### config.mk
export PLATFORM = ihp-sg13g2
export DESIGN_NAME = cpu_control_fsm
export DESIGN_NICKNAME = d
export VERILOG_FILES = /design/src/rtl/cpu_control_fsm.sv
export SDC_FILE = /design/constraint.sdc
export NUM_CORES = 1
export LEC_CHECK = 0
export BUFFER_PORTS_ARGS = -buffer_cell sg13g2_buf_2
export CAP_MARGIN = 20
export CORE_UTILIZATION = 25
export CTS_CLUSTER_DIAMETER = 40
export CTS_CLUSTER_SIZE = 7
export DETAILED_ROUTE_END_ITERATION = 10
export PLACE_DENSITY = 0.45
export RECOVER_POWER = 50
export SLEW_MARGIN = 40
export SYNTH_ARGS = -nofsm -noshare
export SYNTH_HDL_FRONTEND = slang
export SYNTH_SLANG_ARGS = --single-unit
### constraint.sdc
create_clock -name clk -period 1.51 [get_ports clk]
set_input_delay 0.2265 -clock clk [delete_from_list [all_inputs] [get_ports clk]]
set_output_delay 0.2265 -clock clk [all_outputs]
set_load 0.005 [all_outputs]
### src/rtl/cpu_control_fsm.sv
// cpu_control_fsm
//   Multi-cycle control unit for the 16-opcode ISA. Sequences
//   IDLE -> FETCH -> EXEC [-> MEM] -> FETCH, with HALT reached on the EOE
//   instruction or on a bus timeout. Control outputs are combinational from
//   state, opcode and the ready strobes. State, wait counter, bus_err and
//   retired are registered.
//
// Handshake semantics: IL (instruction) and dmem_req (data) act as valid.
//   Each one stays high for every cycle the controller sits in FETCH or MEM.
//   imem_ready / dmem_ready act as ready. A transfer completes in the cycle
//   where request and ready are both high, and the state advances on the
//   following edge. A request is withdrawn early only on timeout or reset.
//
// Ports:
//   clk, reset (async, active-low)
//   opcode, Rd                 decoded instruction fields
//   imem_ready, dmem_ready     memory completion strobes
//   resume                     leave HALT
//   FS, PS, MB, resultSource, RW, MW, BC, IL, dmem_req, EOE   control word
//   bus_err                    sticky wait-state timeout flag
//   retired                    completed-instruction count (wraps)
//   state_dbg                  current FSM state encoding
module cpu_control_fsm #(
  parameter int FS_W     = 3,
  parameter int RD_W     = 4,
  parameter int WAIT_W   = 4,
  parameter int MAX_WAIT = 15,
  parameter int CNT_W    = 16
) (
  input  logic              clk,
  input  logic              reset,
  input  logic [3:0]        opcode,
  input  logic [RD_W-1:0]   Rd,
  input  logic              imem_ready,
  input  logic              dmem_ready,
  input  logic              resume,
  output logic [FS_W-1:0]   FS,
  output logic [1:0]        PS,
  output logic              MB,
  output logic [1:0]        resultSource,
  output logic              RW,
  output logic              MW,
  output logic [1:0]        BC,
  output logic              IL,
  output logic              dmem_req,
  output logic              EOE,
  output logic              bus_err,
  output logic [CNT_W-1:0]  retired,
  output logic [2:0]        state_dbg
);

  typedef enum logic [2:0] {
    ST_IDLE  = 3'd0,
    ST_FETCH = 3'd1,
    ST_EXEC  = 3'd2,
    ST_MEM   = 3'd3,
    ST_HALT  = 3'd4
  } state_t;

  localparam logic [3:0] OP_LI  = 4'd8;
  localparam logic [3:0] OP_LW  = 4'd9;
  localparam logic [3:0] OP_SW  = 4'd10;
  localparam logic [3:0] OP_BIZ = 4'd11;
  localparam logic [3:0] OP_BNZ = 4'd12;
  localparam logic [3:0] OP_JAL = 4'd13;
  localparam logic [3:0] OP_JMP = 4'd14;

  localparam logic [WAIT_W-1:0] WAIT_LIMIT = WAIT_W'(MAX_WAIT);

  state_t            state, next_state;
  logic [WAIT_W-1:0] wait_cnt;
  logic              wait_inc;
  logic              set_err;
  logic              clr_err;
  logic              retire;

  assign state_dbg = state;

  always_ff @(posedge clk or negedge reset) begin
    if (!reset) begin
      state    <= ST_IDLE;
      wait_cnt <= '0;
      bus_err  <= 1'b0;
      retired  <= '0;
    end else begin
      state <= next_state;
      // Any state change restarts the count, so FETCH and MEM always begin at 0.
      if (next_state != state) begin
        wait_cnt <= '0;
      end else if (wait_inc) begin
        wait_cnt <= wait_cnt + 1'b1;
      end
      if (set_err) begin
        bus_err <= 1'b1;
      end else if (clr_err) begin
        bus_err <= 1'b0;
      end
      if (retire) begin
        retired <= retired + 1'b1;
      end
    end
  end

  always_comb begin
    next_state   = state;
    FS           = '0;
    PS           = 2'd0;
    MB           = 1'b0;
    resultSource = 2'd0;
    RW           = 1'b0;
    MW           = 1'b0;
    BC           = 2'd3;
    IL           = 1'b0;
    dmem_req     = 1'b0;
    EOE          = 1'b0;
    wait_inc     = 1'b0;
    set_err      = 1'b0;
    clr_err      = 1'b0;
    retire       = 1'b0;

    unique case (state)
      ST_IDLE: begin
        next_state = ST_FETCH;
      end

      ST_FETCH: begin
        IL = 1'b1;
        // Ready is checked before the limit so a late ready still succeeds.
        if (imem_ready) begin
          PS         = 2'd1;
          next_state = ST_EXEC;
        end else if (wait_cnt == WAIT_LIMIT) begin
          set_err    = 1'b1;
          next_state = ST_HALT;
        end else begin
          wait_inc = 1'b1;
        end
      end

      ST_EXEC: begin
        if (!opcode[3]) begin
          FS         = FS_W'(opcode[2:0]);
          RW         = 1'b1;
          next_state = ST_FETCH;
        end else begin
          unique case (opcode)
            OP_LI: begin
              MB           = 1'b1;
              resultSource = 2'd3;
              RW           = 1'b1;
              next_state   = ST_FETCH;
            end
            OP_LW, OP_SW: next_state = ST_MEM;
            OP_BIZ: begin
              PS         = 2'd2;
              BC         = 2'd0;
              next_state = ST_FETCH;
            end
            OP_BNZ: begin
              PS         = 2'd2;
              BC         = 2'd1;
              next_state = ST_FETCH;
            end
            OP_JAL: begin
              PS           = 2'd2;
              resultSource = 2'd1;
              RW           = 1'b1;
              next_state   = ST_FETCH;
            end
            OP_JMP: begin
              PS         = 2'd2;
              next_state = ST_FETCH;
            end
            default: begin
              // Opcode 15: Rd selects JR, EOE or NOP.
              if (Rd == '0) begin
                PS         = 2'd3;
                next_state = ST_FETCH;
              end else if (&Rd) begin
                next_state = ST_HALT;
              end else begin
                next_state = ST_FETCH;
              end
            end
          endcase
        end
        // Loads/stores retire in MEM. EOE is never counted.
        retire = (next_state == ST_FETCH);
      end

      ST_MEM: begin
        dmem_req     = 1'b1;
        resultSource = 2'd2;
        if (dmem_ready) begin
          if (opcode == OP_SW) begin
            MW = 1'b1;
          end else begin
            RW = 1'b1;
          end
          retire     = 1'b1;
          next_state = ST_FETCH;
        end else if (wait_cnt == WAIT_LIMIT) begin
          set_err    = 1'b1;
          next_state = ST_HALT;
        end else begin
          wait_inc = 1'b1;
        end
      end

      ST_HALT: begin
        EOE = 1'b1;
        if (resume) begin
          clr_err    = 1'b1;
          next_state = ST_FETCH;
        end
      end

      default: begin
        next_state = ST_IDLE;
      end
    endcase
  end

endmodule

Word level (Yosys, flattened, before mapping)
Cells that the tools add are included.
Operators by class
  reductions and logical operators: 10
  add/sub/neg operators: 2
  equality and inequality tests: 14
  multiplexer cells: 53
Operator list (count)
  $eq 4x4->1 const B: 8
  $mux 3: 10
  $mux 1: 25
  $pmux 2 s2: 5
  $add 16x1->16 const B: 1
  $pmux 3 s5: 1
  $mux 2: 5
  $mux 4: 2
  $pmux 1 s2: 4
  $eq 3x1->1 const B: 2
  $eq 3x2->1 const B: 2
  $pmux 3 s2: 1
  $reduce_or 5->1: 1
  $add 4x1->4 const B: 1
  $logic_not 4->1: 1
  $reduce_and 4->1: 1
  $reduce_bool 2->1: 2
  $reduce_or 2->1: 2
  $reduce_or 4->1: 1
  $eq 3x3->1 const B: 1
  $logic_not 3->1: 1
  $ne 3x3->1: 1
  $reduce_or 3->1: 1
Storage, ports and cells
  output and inout port bits: 35
  input port bits: 13
  bits in registers: 24

Logic depth before layout (Yosys ltp)
Gate-level depths: netlist of the first run.
  depth in word-level cells: 9
  mapped depth: 7

Least setup slack after synthesis of the first run
Ideal clock, no wire load.
  path kind: register -> output
  from: register state[1] (netlist: state_dbg[1])
  to: output port resultSource[1]
  data arrival time: 847 ps
  stages on the path, launching flop included: 6
  path slack: 437 ps
  cell sequence: dfrbpq_1 > nand2b_2 > nor2_2 > nand2_1 > nor4_1 > or2_1
On the way
  longest elaborated chain between the ends: 2
RTL lines
  from (decl): line 70  | state_t state, next_state;
  from (signal assigned): line 86  | state <= next_state;
  $eq 3x2->1: line 121  | unique case (state)
  $pmux 2 s2 (*): line 121
  to (decl): line 40  | output logic [1:0] resultSource,
Mark *: on every way between the ends. The rest lies on a longest branch, timed or not.

Worst setup path in the final report of the first run
  from: register state[1] (netlist: state_dbg[1])
  to: output port RW
On the way
  longest elaborated chain between the ends: 2
RTL lines
  $eq 3x2->1: line 121
  $pmux 1 s2 (*): line 121
  to (decl): line 41  | output logic RW,
Marked as above.

==> results.tsv, run 1 <==
metric	value	unit
synthFlopType	dfrbpq_1	
synth_top_area_cell	dfrbpq_1	
wl_metal2	3168	um
drc	0	
die_width	137.3	um
cts_max_path_buffers	2	
fin_crit	1.365	ns
hpwl	4527	um
p_per_area	612.6	nW/um^2
cts.htree.levels	2	
crit_path_max_incr_delay	0.28	ns
grt.busiest_layer	Metal2	
yosysSeqAreaShare	0.4494	
pwr-share-clk	0.133	
leakagePower	437.9	nW
synth_area_leaders	dfrbpq_1, xnor2_1, nand2_1	
crit_fanout	8	
rows	26	
endpoint_kind	primary output	
finClkSkew	0.004877	ns
drt_pass1_iterations	4	
status	finished, final reports clean	
cts_tree	done	
final_common_cell	buf_1	
routed_wirelength	5465	um
wire_per_inst	24.73	um
tightest_slew	0.2561	ns
p_sw	0.4946	mW
io_buffer_count	47	
fin_crit_sh	0.9041	
clk_pin_slew	0.05	ns
grt_first_pass_wirelength	8841	um
setup_viol	0	
cts_buffers	5	
fin_nets	236	
ant_nets	0	
hold_viol	0	
cts_resized	0	
synth_top_area_share	0.4494	
rsz0062_at_grt	no	
report.final.slew_viol_count	0	
coreArea	10000	um^2
initial_utilization	0.2616	
cts-root-buf	buf_4	
yosysUniqueCellTypes	32	
layout-drive-gt1-share	0.1810	
crit_path_start_kind	flip-flop	
cts_num_sinks	24	
synth_area	2616	um^2
path_class	flip-flop to primary output	
antenna_cells	0	
wl_metal4	31	um
routabilityCongestion	0.4781	
p_int	1.394	mW
dieHeight	137.3	um
postSynthAreaPerCell	16.25	um^2
synthesis.nets	174	
p_sw_frac	0.2619	
rr_startpoint	state_dbg[1]	
crit_start	state_dbg[1]	
rr_worst_depth	7	
final_cell_mix	buf_1, buf_2, dfrbpq_1, nand2_1, xnor2_1	
cp.required	1.28	ns
worstPathCellList	nand2b_2 -> nor2_2 -> a221oi_1 -> nor3_1 -> buf_2	
overflow	0	
grt_use_metal4	0	
drt_iter0_drc	95	
synth-seq-cells	24	
ir_worst_vdd	6.284	mV
grt_util_all_layers	0.04101	
combPwrFrac	0.275	
hold_slack	0.2616	ns
area_growth_syn_to_layout	17.82	%
die_area	18850	um^2
max_freq	732.5	MHz
syn_inst	161	
p_seq_frac	0.592	
max-slew-margin-rel	0.8979	
route.metal3.wl	2266	um
totalNegativeSetupSlack	0	ns
r2r_setup_slack	0.22	ns
critPathSlowestCell	dfrbpq_1	
clk_latency	0.19	ns
grt_pass1_vias	1377	
globalRoutemetal2Util	0.1063	
arrival	1.14	ns
drv_fanout	0	
reg2reg_to	retired[6]	
vias	1276	
well_tap_count	0	
metal3_usage	0.06319	
drv_cap	0	
ios	48	
hold_class	primary input to async pin	
yosysWarnings	1	
grt_max_degree	9	
avgViaCountPerCell	5.774	
antenna_found_initial	0	
flip-flops by register name (all words and copies together), names as in the netlist:
register / count
bus_err: 1
retired: 16
state_dbg: 3
wait_cnt: 4
Yosys cell counts, types with 2 or more instances:
| cell | number |
|---|---|
| nand3_1 | 8 |
| nand2_1 | 16 |
| nor2_2 | 2 |
| nor3_1 | 9 |
| o21ai_1 | 8 |
| nor2b_1 | 3 |
| a221oi_1 | 2 |
| inv_1 | 7 |
| a21oi_1 | 4 |
| buf_8 | 3 |
| nand4_1 | 7 |
| a22oi_1 | 4 |
| xnor2_1 | 16 |
| nor2_1 | 9 |
| xor2_1 | 3 |
| a21o_1 | 3 |
| nor4_1 | 4 |
| and2_1 | 8 |
| nand2b_1 | 4 |
| and4_1 | 6 |
| dfrbpq_1 | 24 |
cell families (layout without fill, tap and decap cells):
group / count (synthesis) / count (layout) / synth area share
AO/OA/AOI/OAI: 22 / 22 / 0.08941
XOR/XNOR: 19 / 19 / 0.1054
buffers and inverters: 13 / 73 / 0.05340
flip-flops: 24 / 24 / 0.4494
AND/OR/NAND/NOR: 83 / 83 / 0.3024
metal layers:
layer / share of wire / up-vias
Metal5: 0 / -
Metal4: 0.0057 / 0
Metal3: 0.41 / 6
Metal2: 0.58 / 566
Metal1: - / 704
worst max-delay path by stage:
| stage | end | cells after the start | slack (ns) |
|---|---|---|---|
| 3_3_place_gp | retired[5] | 7 | 0.26 |
| 2_1_floorplan | resultSource[1] | 5 | 0.44 |
| 6_report | RW | 5 | 0.14 |
| 3_5_place_dp | retired[5] | 7 | 0.25 |
| 4_1_cts | RW | 5 | 0.08 |
| 5_1_grt | resultSource[1] | 6 | 0.01 |
layout make-up:
cell class	instances	area, um^2
Fill cell	704	6918
Multi-Input combinational cell	124	1301
Sequential cell	24	1176
Timing Repair Buffer	61	495.3
Clock buffer	5	72.58
Inverter	7	38.10
power by group through the flow:
stage                     clock network (mW)  logic, mW  registers (mW)
after global routing                   0.286      0.587            1.14
after floorplan                            0      0.324            1.12
final                                  0.251      0.518            1.12
after CTS                              0.263      0.529            1.12
after global placement                     0      0.533            1.13
after detailed placement                   0      0.526            1.13
critical path: cells and delay by family, from the launching register on:
kind	cells	cell delay, ns
AO/OA/AOI/OAI	1	0.13
buffers and inverters	1	0.11
AND/OR/NAND/NOR	3	0.43
flip-flops	1	0.28
stage by stage:
| stage | std cells | utilization | total power [mW] | worst slack [ns] | cell area (um^2) |
|---|---|---|---|---|---|
| 6_report | 221 | 0.3082 | 1.889 | 0.1448 | 3083 |
| 5_1_grt | 221 | 0.3082 | 2.009 | 0.009990 | 3083 |
| 4_1_cts | 218 | 0.3093 | 1.914 | 0.08123 | 3094 |
| 3_5_place_dp | 213 | 0.3021 | 1.661 | 0.2464 | 3021 |
| 3_3_place_gp | 213 | 0.3021 | 1.661 | 0.2609 | 3021 |
| 2_1_floorplan | 161 | - | 1.443 | 0.4368 | 2616 |
repair_timing:
action	4_1_cts	5_1_grt
hold buffers	0	0
hold endpoints to repair	0	0
setup endpoints to repair	0	2
setup buffers	0	3
(Power assumes the default switching activity.)
==> run 2, diff against run 1 <==
CELL_PAD_IN_SITES_DETAIL_PLACEMENT = 0   (was not set)
CELL_PAD_IN_SITES_GLOBAL_PLACEMENT = 2   (was not set)
PLACE_DENSITY = 0.64   (was 0.45)
==> results.tsv, run 2 (synthesized netlist as in run 1, its figures left out) <==
metric	value	unit
status	finished, final reports clean	
crit_path_start_kind	flip-flop	
path_class	flip-flop to primary output	
dieHeight	137.3	um
grt_pass1_vias	1372	
r2r_setup_slack	0.19	ns
drc	0	
top_register	retired	
cts.htree.levels	2	
hold_slack	0.2613	ns
fin_crit_sh	0.9078	
routabilityCongestion	0.4776	
grt_max_degree	9	
die_area	18850	um^2
p_per_area	612.9	nW/um^2
initial_utilization	0.2616	
area_growth_syn_to_layout	18.17	%
hold_viol	0	
cts_buffers	5	
grt_util_all_layers	0.04154	
well_tap_count	0	
hold_class	primary input to async pin	
antenna_found_initial	0	
totalNegativeSetupSlack	0	ns
rows	26	
cts_max_path_buffers	2	
layout-drive-gt1-share	0.1955	
cts-root-buf	buf_4	
clk_latency	0.19	ns
fin_nets	235	
die_width	137.3	um
fin_crit	1.371	ns
cts_num_sinks	24	
avgViaCountPerCell	5.841	
top_layer	Metal4	
nFillCells	707	
setup_viol	0	
drt_iter0_drc	60	
final_cell_mix	buf_2, buf_1, dfrbpq_1, xnor2_1, nand2_1	
ant_nets	0	
max_freq	729.5	MHz
clk_pin_slew	0.04	ns
cp.required	1.28	ns
antenna_cells	0	
power	1.895	mW
hpwl	4667	um
ir_worst_vdd	3.951	mV
rr_worst_depth	7	
route.metal3.wl	2177	um
drt_pass1_iterations	4	
report.final.slew_viol_count	0	
grt_first_pass_wirelength	9036	um
crit_fanout	6	
routed_wirelength	5553	um
rsz0062_at_grt	no	
wl_metal2	3346	um
ios	48	
wl_metal4	29	um
coreArea	10000	um^2
finClkSkew	0.002125	ns
drv_fanout	0	
drv_cap	0	
cts_tree	done	
endpoint_kind	primary output	
arrival	1.14	ns
largest_register_ffs	16	
vias	1285	
reg2reg_to	retired[10]	
rr_startpoint	state_dbg[2]	
io_buffer_count	47	
tightest_slew	0.2505	ns
wire_per_inst	25.24	um
leakagePower	435.3	nW
overflow	0	
max-slew-margin-rel	0.9001	
-- run 2: power breakdown --
group	switching, mW	internal, mW	total, mW
clock network	0.127	0.122	0.250
logic	0.294	0.242	0.537
registers	0.0797	1.03	1.11
-- run 2: what timing repair did --
item                                    CTS  global route
gates resized for setup                   0             2
endpoints found under the setup margin    0             2
hold buffers                              0             0
setup buffers                             0             3
-- run 2: worst max path at each step --
| stage | start | end | slack [ns] | depth (start not counted) |
|---|---|---|---|---|
| 3_5_place_dp | opcode[1] | retired[10] | 0.23 | 7 |
| 4_1_cts | state_dbg[2] | resultSource[1] | 0.02 | 6 |
| 2_1_floorplan | state_dbg[1] | resultSource[1] | 0.44 | 5 |
| 3_3_place_gp | state_dbg[2] | resultSource[1] | 0.23 | 6 |
| 6_report | state_dbg[2] | resultSource[1] | 0.14 | 6 |
| 5_1_grt | state_dbg[2] | resultSource[1] | 0.04 | 6 |
-- run 2: final cells by class --
cell class,instances,area [um^2],share of cell area
Inverter,7,38.10,0.01232
Sequential cell,24,1176,0.3803
Multi-Input combinational cell,124,1315,0.4255
Timing Repair Buffer,60,489.9,0.1585
Clock buffer,5,72.58,0.02347
-- run 2: through the flow --
step | area (um^2) | std cells | util | setup slack, ns
floorplan | 2616 | 161 | - | 0.4368
global placement | 3016 | 212 | 0.3015 | 0.2318
detailed placement | 3016 | 212 | 0.3015 | 0.2326
CTS | 3088 | 217 | 0.3088 | 0.02166
global route | 3092 | 220 | 0.3091 | 0.03530
finish | 3092 | 220 | 0.3091 | 0.1392
-- run 2: critical path: stages (launching register included) --
cell and delay [ns]:
dfrbpq_1 0.23, nand2b_2 0.18, nor2_2 0.15, nand2_2 0.10, nor4_2 0.12, or2_1 0.10
buf_2 0.07
-- run 2: layer usage --
metal	track usage	up-vias
Metal5	0	-
Metal4	0	0
Metal1	-	704
Metal3	0.05970	7
Metal2	0.1134	574
